**src/rtl/shared_pkg.sv**
```systemverilog
// Shared definitions for the SPI slave: FSM states, RAM opcodes
// and frame/read-data sizes.
package shared_pkg;

   typedef enum logic [2:0] {
      IDLE,
      CHK_CMD,
      WRITE,
      READ_ADD,
      READ_DATA
   } state_t;

   localparam logic [1:0] RAM_WRITE_ADD  = 2'b00;
   localparam logic [1:0] RAM_WRITE_DATA = 2'b01;
   localparam logic [1:0] RAM_READ_ADD   = 2'b10;
   localparam logic [1:0] RAM_READ_DATA  = 2'b11;

   localparam int FRAME_LEN = 10;
   localparam int RD_WIDTH  = 8;

endpackage

```
**src/rtl/spi_slave.sv**
```systemverilog
// SPI slave front end for a single-port RAM: collects 10-bit command
// frames on MOSI and shifts 8-bit read data back on MISO.
module spi_slave
   import shared_pkg::*;
(
   input  logic                 clk,
   input  logic                 rst,
   input  logic                 SS_n,
   input  logic                 MOSI,
   output logic                 MISO,
   output logic [FRAME_LEN-1:0] rx_data,
   output logic                 rx_valid,
   input  logic [RD_WIDTH-1:0]  tx_data,
   input  logic                 tx_valid
);

   localparam logic [3:0] LAST_BIT   = 4'(FRAME_LEN - 1);
   localparam logic [3:0] FRAME_DONE = 4'(FRAME_LEN);
   localparam logic [3:0] TX_LAST    = 4'(RD_WIDTH);

   state_t               state;
   state_t               state_nxt;
   logic [FRAME_LEN-2:0] shreg;
   logic [3:0]           bit_cnt;
   logic [3:0]           tx_cnt;
   logic [RD_WIDTH-1:0]  tx_shift;
   logic                 tx_busy;
   logic                 tx_done;
   logic                 rd_addr_flag;

   always_ff @(posedge clk) begin
      if (rst)
         state <= IDLE;
      else
         state <= state_nxt;
   end

   always_comb begin
      state_nxt = state;
      if (SS_n) begin
         state_nxt = IDLE;
      end else begin
         unique case (state)
            IDLE:    state_nxt = CHK_CMD;
            CHK_CMD: begin
               if (!MOSI)
                  state_nxt = WRITE;
               else if (rd_addr_flag)
                  state_nxt = READ_DATA;
               else
                  state_nxt = READ_ADD;
            end
            default: state_nxt = state;
         endcase
      end
   end

   always_ff @(posedge clk) begin
      if (rst) begin
         shreg        <= '0;
         bit_cnt      <= '0;
         tx_cnt       <= '0;
         tx_shift     <= '0;
         tx_busy      <= 1'b0;
         tx_done      <= 1'b0;
         rd_addr_flag <= 1'b0;
         rx_data      <= '0;
         rx_valid     <= 1'b0;
         MISO         <= 1'b0;
      end else begin
         rx_valid <= 1'b0;
         if (SS_n) begin
            // abort: drop partial frame and any read shift, keep the flag
            bit_cnt <= '0;
            tx_cnt  <= '0;
            tx_busy <= 1'b0;
            tx_done <= 1'b0;
            MISO    <= 1'b0;
         end else begin
            unique case (state)
               IDLE: bit_cnt <= '0;
               CHK_CMD: begin
                  shreg   <= {shreg[FRAME_LEN-3:0], MOSI};
                  bit_cnt <= 4'd1;
               end
               WRITE, READ_ADD, READ_DATA: begin
                  if (bit_cnt != FRAME_DONE) begin
                     shreg   <= {shreg[FRAME_LEN-3:0], MOSI};
                     bit_cnt <= bit_cnt + 4'd1;
                     if (bit_cnt == LAST_BIT) begin
                        rx_data  <= {shreg, MOSI};
                        rx_valid <= 1'b1;
                        if (state == READ_ADD)
                           rd_addr_flag <= 1'b1;
                     end
                  end else if (state == READ_DATA) begin
                     if (tx_busy) begin
                        if (tx_cnt == TX_LAST) begin
                           MISO         <= 1'b0;
                           tx_busy      <= 1'b0;
                           tx_done      <= 1'b1;
                           rd_addr_flag <= 1'b0;
                        end else begin
                           MISO     <= tx_shift[RD_WIDTH-1];
                           tx_shift <= {tx_shift[RD_WIDTH-2:0], 1'b0};
                           tx_cnt   <= tx_cnt + 4'd1;
                        end
                     end else if (!tx_done && tx_valid) begin
                        MISO     <= tx_data[RD_WIDTH-1];
                        tx_shift <= {tx_data[RD_WIDTH-2:0], 1'b0};
                        tx_cnt   <= 4'd1;
                        tx_busy  <= 1'b1;
                     end
                  end
               end
               default: bit_cnt <= '0;
            endcase
         end
      end
   end

endmodule

```
**config.mk**
```make
export PLATFORM = asap7
export DESIGN_NAME = spi_slave
export DESIGN_NICKNAME = d
export VERILOG_FILES = /design/src/rtl/shared_pkg.sv /design/src/rtl/spi_slave.sv
export SDC_FILE = /design/constraint.sdc
export NUM_CORES = 1
export LEC_CHECK = 0
export BUFFER_PORTS_ARGS = -buffer_cell BUFx3_ASAP7_75t_R
export CORE_ASPECT_RATIO = 0.8
export CORE_UTILIZATION = 52
export CORNER = WC
export DETAILED_ROUTE_END_ITERATION = 10
export GPL_TIMING_DRIVEN = 0
export PLACE_DENSITY_LB_ADDON = 0.08
export SKIP_LAST_GASP = 1
export SYNTH_ARGS = -nofsm -noshare
export SYNTH_HDL_FRONTEND = slang
export SYNTH_SLANG_ARGS = --single-unit
export TNS_END_PERCENT = 10
```
**constraint.sdc**
```tcl
# times in ps, capacitances in fF
create_clock -name clk -period 580 [get_ports clk]
set_input_delay 58 -clock clk [delete_from_list [all_inputs] [get_ports clk]]
set_output_delay 58 -clock clk [all_outputs]
set_load 5 [all_outputs]
```
==> results of run 1 <==
[cell families after synthesis]
kind of cell | Yosys count
buffers and inverters | 71
AOI/OAI and AO/OA | 58
DFF | 42
and+or+nand+nor | 78
xor gates and xnor gates | 2
[cells in the mapped netlist, types with 7 or more instances]
cell type and count:
NOR2x1 13, AND3x1 7, AND2x2 13, NAND2x1 22, BUFx2 20, OR3x1 9, DFFHQNx1 42, AOI221x1 10
OA211x2 16, AO21x1 15, INVx1 37
[layout make-up]
class | instances | area [um2] | share of cell area (%)
Clock buffer | 6 | 0.481 | 1.35
Buffer | 32 | 2.92 | 8.16
Clock inverter | 2 | 0.146 | 0.408
Timing Repair Buffer | 23 | 2.00 | 5.59
Multi-Input combinational cell | 138 | 14.7 | 41.2
Sequential cell | 42 | 12.2 | 34.3
Inverter | 39 | 1.76 | 4.94
Tap cell | 50 | 1.46 | 4.08
[routing by layer]
| layer | vias up | part of all wire (%) | routed length [um] |
|---|---|---|---|
| M5 | 0 | 2.4 | 12 |
| M6 | 0 | 0 | 0 |
| M7 | - | 0 | 0 |
| M2 | 1125 | 47 | 236 |
| M4 | 16 | 7.5 | 38 |
| M3 | 89 | 43 | 220 |
| M1 | 892 | - | - |
[sequential cells by signal, summed over array words and instances, names as in the netlist, 3 cells and up]
signal and count:
tx_cnt 4, state 3, rx_data 10, tx_shift 7, bit_cnt 4, shreg 9
[worst max path at each step]
stage,slack (ps),end,from,cells after the start
after detailed placement,113,tx_shift[5],state[1],8
after CTS,102,tx_shift[6],state[1],8
after floorplan,131,tx_shift[5],state[1],8
after global routing,85,tx_shift[5],state[1],8
after global placement,112,tx_shift[6],state[1],8
final,99,tx_shift[5],state[1],8
[stage by stage]
step | util [%] | instance area (um2) | setup slack, ps
6_report | 60.9 | 35.7 | 98.9
5_1_grt | 60.9 | 35.7 | 85.4
4_1_cts | 60.9 | 35.7 | 102
3_5_place_dp | 59.7 | 35.0 | 113
3_3_place_gp | 59.7 | 35.0 | 112
2_1_floorplan | - | 31.7 | 131
[power breakdown]
group	internal, mW	switching (mW)	total, mW
logic	0.00525	0.00508	0.0107
clock network	0.0106	0.0222	0.0328
registers	0.0688	0.00116	0.0700
total	0.0846	0.0284	0.114
[worst max-delay path, delay by kind of cell, from the launching register on]
kind,cells,cell delay (ps)
DFF,1,131
and+or+nand+nor,3,170
AOI/OAI and AO/OA,1,41
buffers and inverters,4,119
==> metrics.txt, run 1 <==
status finished, final reports clean; CTS Buffer Depth 2; register area share after synthesis 38.7%; Simple-Gate Fraction of Synth Area 22.4%; # rows 25; M3 GRT Util 12.4%; synth-to-layout area growth 12.9%; flop-to-flop setup slack 99 ps; largest family of logic cells by synthesized area compound AO/OA/AOI/OAI gates; Iter 0 DRT Violations 47; Clock transition at path regs 58 ps; H-tree levels 2; Fin Hold WS 12.2 ps; top-level I/O count 25; Leak 497 nW; Syn Std Cell Area 31.7 um2; PortBufs 22; Req. time, crit path 642 ps; crit path time final 481 ps; First-pass DRT Iterations 3; HP Class primary input to flop; Fin. Hold Viols 0; setup TNS 0 ps; DRC 0; Hold Path Origin MOSI; headroom to the max-slew limit 66.4%; synthesis-stage register bit count 42; Routed WL per cell 1.53 um; ratio of cells with drive above 1 in the final layout 37.2%; grt ovf 0; n_diodes 0; final WL 507 um; DP HPWL 376 um; max-slew violations 0; gr busiest metal M2; Hold Path Stages 3; worst r2r dst tx_shift[5]; largest area contributor in the synthesized netlist DFFHQNx1; clock skew 7.95 ps; Hold Path End shreg[0]; TritonCTS clock tree done; Power Density 3180 mW/mm2; DP Cell Count 323; vias post-DR 2122; compound-gate portion of the synthesized area 23.1%; Adder-Cell Fraction of Synth Area 0%; maximum VDD drop 1.02 mV; Post-CTS Setup Bufs 0; Vias/cell 6.39; RSZ-0062 raised after global routing false; ranking of synthesized cells by area DFFHQNx1, AOI221x1, NAND2x1; Post-synth top flop DFFHQNx1; RePlAce Congestion 0.521; root buffer cell BUFx2; # hold bufs at CTS 1; die width 10.7 um; Setup crit end kind flop; Clk Latency, worst-skew pair 80 ps; post-detailed-route count of antenna-violating nets 0; CP arrival 543 ps; overall power 114 uW; GRT Total Usage 6.94%; crit path max-delay cell type DFFHQNx1; CORE AREA 58.7 um2; max cap viols 0; f_max 2080 MHz; R2R depth 8; Worst Path Max Fanout 10; Post-Syn Instances 251; WS Path Type flop to flop; top-area cell type share of the netlist area 38.7%; CP startpoint kind flop; fin cells 332; routing usage on M4 2.15%; Die Ht 8.98 um; Sink Count 42; Final Setup Violations 0; grt M2 use 17.5%; Worst R2R Start state[1]; ys async rst share 0%; fill count 354; commonest non-fill, non-tap cell in the layout DFFHQNx1; pin count of the biggest net entering global routing 14; xor and xnor area share after synthesis 1.01%; Yosys warnings 1; global-route wire length before repair 849 um; syn_area_per_cell 0.126 um2; syn_nets 264; Worst-Margin Slew 107 ps; crit path cell chain INVx4 > OR3x2 > OR5x1 > BUFx6f > BUFx12f > NAND2x1 > OA211x2 > BUFx3; number of gates resized after CTS 0; final cycle utilization of the critical path 83.0%; Synth cell types 34; total die area 96.3 um2; Final #Nets 294; max incr delay on CP 131 ps; most frequent cells in the layout DFFHQNx1, INVx1, BUFx3; Starting Density 53.9%; vias in the first global route 1974; cts bufs inserted 5
(Power assumes the default switching activity.)
==> run 2: changes to the inputs <==
- ABC_AREA: unset -> 1
- clock period: 580 -> 500 ps (I/O delays scaled with it)
==> run 2 against run 1 <==
  * Wire length down 0.39%
  * Critical endpoint is now tx_shift[4]
  * Cell area is 9.3% higher
  * Final cell count is 4.8% higher
  * Via count fell by 1.2%
  * Sequential power increased by 13%
  * Synthesized cell count up 5.2%
  * Power grew 33%
  * Critical path depth did not move
  * Non-clock buffer count down 20
  * Critical path type unchanged
==> metrics.txt, run 2 <==
# hold bufs at CTS 1 (unchanged); top-level I/O count 25 (unchanged); Worst-Margin Slew 116 ps (+8.74 ps); n_diodes 0 (unchanged); crit path time final 403 ps (-78.4 ps); commonest non-fill, non-tap cell in the layout DFFHQNx1; Post-CTS Setup Bufs 0 (unchanged); Post-Syn Instances 264 (+5.2%); most used cell, CP NOR2x2; Routed WL per cell 1.45 um (-5.0%); flop-to-flop setup slack 97 ps (-2 ps); ratio of cells with drive above 1 in the final layout 31.1% (-6.2 points); worst setup margin 97.3 ps (-1.59 ps); final cycle utilization of the critical path 80.5% (-2.4 points); DP HPWL 394 um (+4.9%); most frequent cells in the layout DFFHQNx1, INVx1, AOI21x1; Clock transition at path regs 62 ps (+4 ps); fill count 361 (+2.0%); grt ovf 0 (unchanged); max cap viols 0 (unchanged); Hold Path Origin tx_data[0]; Final Cell Area 39.1 um2 (+9.3%); synthesis-stage register bit count 42 (unchanged); Placed Area 37.9 um2 (+8.2%); DRC 0 (unchanged); Yosys warnings 1 (unchanged); Final #Nets 308 (+4.8%); vias in the first global route 2026 (+2.6%); Top reg by flops rx_data; Iter 0 DRT Violations 45 (-4.3%); Fin. Hold Viols 0 (unchanged); Util after Layout 61.7% (+0.83 points); pin count of the biggest net entering global routing 15 (+1); Hold Path End tx_shift[1]; Syn Std Cell Area 34.4 um2 (+8.6%); Synth cell types 28 (-18%); ranking of synthesized cells by area DFFHQNx1, AOI21x1, OAI21x1; RSZ-0062 raised after global routing false; synth-to-layout area growth 13.7%; max reg flops 10 (unchanged); root buffer cell BUFx2; WS Path Type flop to flop; total die area 103 um2 (+6.8%); dpl ws 107 ps (-6.01 ps); compound-gate portion of the synthesized area 26.9% (+3.9 points); register area share after synthesis 35.6% (-3.1 points); crit path cell chain INVx4 > NOR2x2 > NAND2x2 > NOR2x2 > NAND3x2 > BUFx12f > OAI21x1 > NOR2x2; TritonCTS clock tree done; Power Density 3860 mW/mm2 (+22%); First-pass DRT Iterations 2 (-1); most instantiated cells after synthesis DFFHQNx1, INVx1, AOI21x1, NOR2x1, OAI21x1; xor and xnor area share after synthesis 0.467% (-0.55 points); GRT Total Usage 6.36% (-0.58 points); syn_area_per_cell 0.130 um2 (+3.2%); Sink Count 42 (unchanged); cts bufs inserted 5 (unchanged); ys async rst share 0% (unchanged); Final Setup Violations 0 (unchanged); number of gates resized after CTS 0 (unchanged); RePlAce Congestion 0.521 (+0.13%); Leak 498 nW (+0.14%); Vias/cell 6.02 (-5.8%); Die Ht 9.27 um (+3.3%); crit path max-delay cell type DFFHQNx1; headroom to the max-slew limit 63.7% (-2.7 points); H-tree levels 2 (unchanged); Clk Latency, worst-skew pair 83 ps (+3 ps); worst r2r dst tx_shift[4]; largest area contributor in the synthesized netlist DFFHQNx1; post-detailed-route count of antenna-violating nets 0 (unchanged); syn_nets 277 (+4.9%); CP arrival 464 ps (-80 ps); top-area cell type share of the netlist area 35.6% (-3.1 points); Setup crit end kind flop; max-slew violations 0 (unchanged); Starting Density 54.3% (+0.35 points); Req. time, crit path 561 ps (-81 ps); overall power 151 uW (+33%); max incr delay on CP 123 ps (-8 ps); # rows 26 (+4.0%); Worst R2R Start bit_cnt[0]; global-route wire length before repair 863 um (+1.6%); Simple-Gate Fraction of Synth Area 27.6% (+5.1 points); R2R depth 8 (unchanged); PortBufs 23 (+4.5%); die width 11.1 um (+3.4%); final WL 505 um (-0.39%); largest family of logic cells by synthesized area simple AND/OR/NAND/NOR gates; CORE AREA 63.3 um2 (+7.9%); maximum VDD drop 1.84 mV (+81%); status finished, final reports clean; Largest regs rx_data: 10 flops, shreg: 9 flops, tx_shift: 7 flops; clock skew 8.54 ps (+0.589 ps); Adder-Cell Fraction of Synth Area 0% (unchanged); Hold Path Stages 4 (+1); CTS Buffer Depth 2 (unchanged); f_max 2480 MHz (+19%); setup TNS 0 ps (unchanged); most numerous cell in the Yosys netlist DFFHQNx1; HP Class primary input to flop; vias post-DR 2096 (-1.2%); Post-synth top flop DFFHQNx1; Worst Path Max Fanout 10 (unchanged); CP startpoint kind flop
[run 2: cell types whose count changed in the layout (fill, tap and decap cells not counted), sizes merged, moves of 7 or more]
cell | previous run | this run
AOI221 | 10 | 0
BUF | 61 | 42
OA211 | 16 | 0
OR3 | 10 | 3
OAI21 | 1 | 23
NOR2 | 13 | 36
OA21 | 4 | 15
AOI21 | 5 | 32
NAND3 | 0 | 12
[run 2: how the worst max path moves through the flow]
stage / start / to / slack (ps)
after floorplan: bit_cnt[0] / tx_shift[1] / 130
final: bit_cnt[0] / tx_shift[4] / 97
after CTS: bit_cnt[0] / tx_shift[4] / 96
after global placement: bit_cnt[0] / tx_shift[4] / 110
after detailed placement: bit_cnt[0] / tx_shift[4] / 107
after global routing: bit_cnt[0] / tx_shift[4] / 79
[run 2: metrics by stage]
step                hold slack [ps]  instances
floorplan                      67.7        264
CTS                            16.6        348
detailed placement             83.4        339
finish                         19.0        348
global placement               82.2        339
global route                   12.6        348
[run 2: cells by family (layout without fill, tap and decap cells)]
group	Yosys count	after routing
buffers and inverters	53	85
DFF	42	42
xor gates and xnor gates	1	1
and+or+nand+nor	85	85
AOI/OAI and AO/OA	83	83
[run 2: report_power, final]
group | switching, mW | internal (mW) | leakage [nW]
registers | 0.000668 | 0.0782 | 106
logic | 0.00850 | 0.00495 | 371
clock network | 0.0268 | 0.0315 | 20.6
[run 2: metal layers]
layer | track usage, % | routed length, um | vias to the layer above
M1 | - | - | 906
M2 | 16.9 | 251 | 1097
M3 | 10.5 | 210 | 75
M4 | 1.88 | 27 | 18
M5 | 2.04 | 16 | 0
M6 | 0 | 0 | 0
M7 | 0 | 0 | -
[run 2: cell type report]
type	count	area (um2)	share of cell area [%]
Buffer	11	1.20	3.06
Clock buffer	7	1.01	2.57
Clock inverter	1	0.102	0.261
Inverter	42	2.03	5.19
Multi-Input combinational cell	169	18.9	48.4
Sequential cell	42	12.2	31.3
Tap cell	52	1.52	3.88
Timing Repair Buffer	24	2.08	5.34
[run 2: worst max-delay path, delay by kind of cell, from the launching register on]
kind	cells	cell delay, ps
simple gates	5	164
buf+inv	2	69
compound gates	1	22
flops	1	123
==> run 3: changes to the inputs <==
- clock period: 500 -> 415 ps (I/O delays scaled with it)
==> run 3 against run 2 <==
  * Cell area up 0.19%
  * Critical path depth unchanged
  * Worst setup slack worse by 73 ps
  * Sequential share of layout area down 0.058 points
  * Critical path type unchanged
  * Critical endpoint is now shreg[7]
==> metrics.txt, run 3 (same netlist as run 2, synthesis figures left out) <==
Top reg by flops rx_data; commonest non-fill, non-tap cell in the layout DFFHQNx1; total die area 103 um2 (unchanged); Clk Latency, worst-skew pair 83 ps (about the same); RePlAce Congestion 0.521 (unchanged); Iter 0 DRT Violations 49 (+8.9%); Fin. Hold Viols 0 (unchanged); CORE AREA 63.3 um2 (unchanged); CP startpoint kind flop; Req. time, crit path 475 ps (-86 ps); Clock transition at path regs 62 ps (about the same); status finished, final reports clean; GRT Total Usage 6.36% (unchanged); Power Density 4650 mW/mm2 (+20%); Bufs and invs on worst path 2 (unchanged); vias in the first global route 2026 (unchanged); clock skew 8.57 ps (+0.0284 ps); headroom to the max-slew limit 63.9% (+0.20 points); Sink Count 42 (unchanged); n_diodes 0 (unchanged); # rows 26 (unchanged); Vias/cell 6.05 (+0.38%); Worst Setup SP state[0]; H-tree levels 2 (unchanged); worst r2r dst shreg[7]; Final Setup Violations 0 (unchanged); Worst R2R Start state[0]; Hold Path Origin tx_data[0]; ratio of cells with drive above 1 in the final layout 31.3% (+0.23 points); root buffer cell BUFx2; RSZ-0062 raised after global routing false; crit path time final 391 ps (-12.1 ps); PortBufs 23 (unchanged); top-level I/O count 25 (unchanged); CP arrival 451 ps (-13 ps); cts bufs inserted 5 (unchanged); maximum VDD drop 2.21 mV (+20%); post-detailed-route count of antenna-violating nets 0 (unchanged); max-slew violations 0 (unchanged); WS Path Type flop to flop; Worst Path Max Fanout 10 (unchanged); pin count of the biggest net entering global routing 15 (unchanged); setup TNS 0 ps (unchanged); HP Class primary input to flop; First-pass DRT Iterations 3 (+1); vias post-DR 2110 (+0.67%); final cycle utilization of the critical path 94.1% (+14 points); crit path max-delay cell type DFFHQNx1; CTS Buffer Depth 2 (unchanged); Die Ht 9.27 um (unchanged); max reg flops 10 (unchanged); synth-to-layout area growth 13.9%; most frequent cells in the layout DFFHQNx1, INVx1, AOI21x1; die width 11.1 um (unchanged); Final #Nets 309 (+0.32%); crit path capture shreg[7]; max incr delay on CP 126 ps (+3 ps); overall power 182 uW (+20%); Largest regs rx_data: 10 flops, shreg: 9 flops, tx_shift: 7 flops; Leak 499 nW (+0.28%); critical path's top delay family flip-flops; f_max 2560 MHz (+3.1%); Setup crit end kind flop; flop-to-flop setup slack 24 ps (-73 ps); final WL 507 um (+0.40%); TritonCTS clock tree done; Routed WL per cell 1.45 um (+0.11%); DP HPWL 394 um (unchanged); Crit. path cell count 8 (unchanged); max cap viols 0 (unchanged); Starting Density 54.3% (unchanged); DRC 0 (unchanged); Worst-Margin Slew 116 ps (-0.630 ps); global-route wire length before repair 863 um (unchanged); R2R depth 8 (unchanged); crit path cell chain NAND2x1 > NOR2x1 > NOR2x1 > OAI21x1 > BUFx6f > INVx5 > OAI21x1 > AOI21x1; grt ovf 0 (unchanged)
==> run 3: worst min-delay path by stage <==
stage | to | slack (ps) | depth (start not counted)
after floorplan | shreg[0] | 59 | 2
after global placement | tx_done | 82 | 1
after detailed placement | tx_done | 83 | 1
after CTS | tx_shift[1] | 8 | 4
after global routing | tx_shift[1] | 4 | 4
final | tx_shift[1] | 10 | 4
==> run 3: layout make-up <==
class,instances,area (um2)
Fill cell,361,24.2
Multi-Input combinational cell,169,18.9
Sequential cell,42,12.2
Timing Repair Buffer,25,2.16
Inverter,42,2.03
Tap cell,52,1.52
Buffer,11,1.20
Clock buffer,7,1.01
Clock inverter,1,0.102
==> run 3: metrics by stage <==
stage               cell area, um2  util [%]  hold slack (ps)  worst slack (ps)  cells
global route                  39.1      61.8             4.14              9.21    349
finish                        39.1      61.8             9.89              24.4    349
detailed placement            37.9      59.9             83.4              21.6    339
floorplan                     34.4         -             59.2              44.5    264
global placement              37.9      59.9             82.2              24.6    339
CTS                           39.1      61.7             8.08              10.7    348
==> run 3: what timing repair did <==
item | in CTS | in global routing
hold endpoints to repair | 1 | 0
resized for setup | 0 | 0
setup buffers | 0 | 1
hold buffers | 1 | 0
endpoints found under the setup margin | 0 | 7
==> run 3: worst min-delay path: stages <==
cell and delay, ps:
BUFx3 21, AND2x2 28, OAI21x1 20, NOR2x2 13
==> run 3: where the power goes <==
part           total [mW]  internal, mW  switching (mW)  leakage, nW
Sequential         0.0950        0.0942        0.000737          106
Combinational      0.0167       0.00602          0.0103          373
Clock              0.0702        0.0379          0.0323         20.6
Total               0.182         0.138          0.0434          499
==> run 3: routing by layer <==
metal | up-vias | track usage (%) | wire [um]
M6 | 0 | 0 | 0
M2 | 1105 | 16.9 | 250
M7 | - | 0 | 0
M1 | 908 | - | -
M4 | 18 | 1.88 | 27
M3 | 79 | 10.5 | 213
M5 | 0 | 2.04 | 16
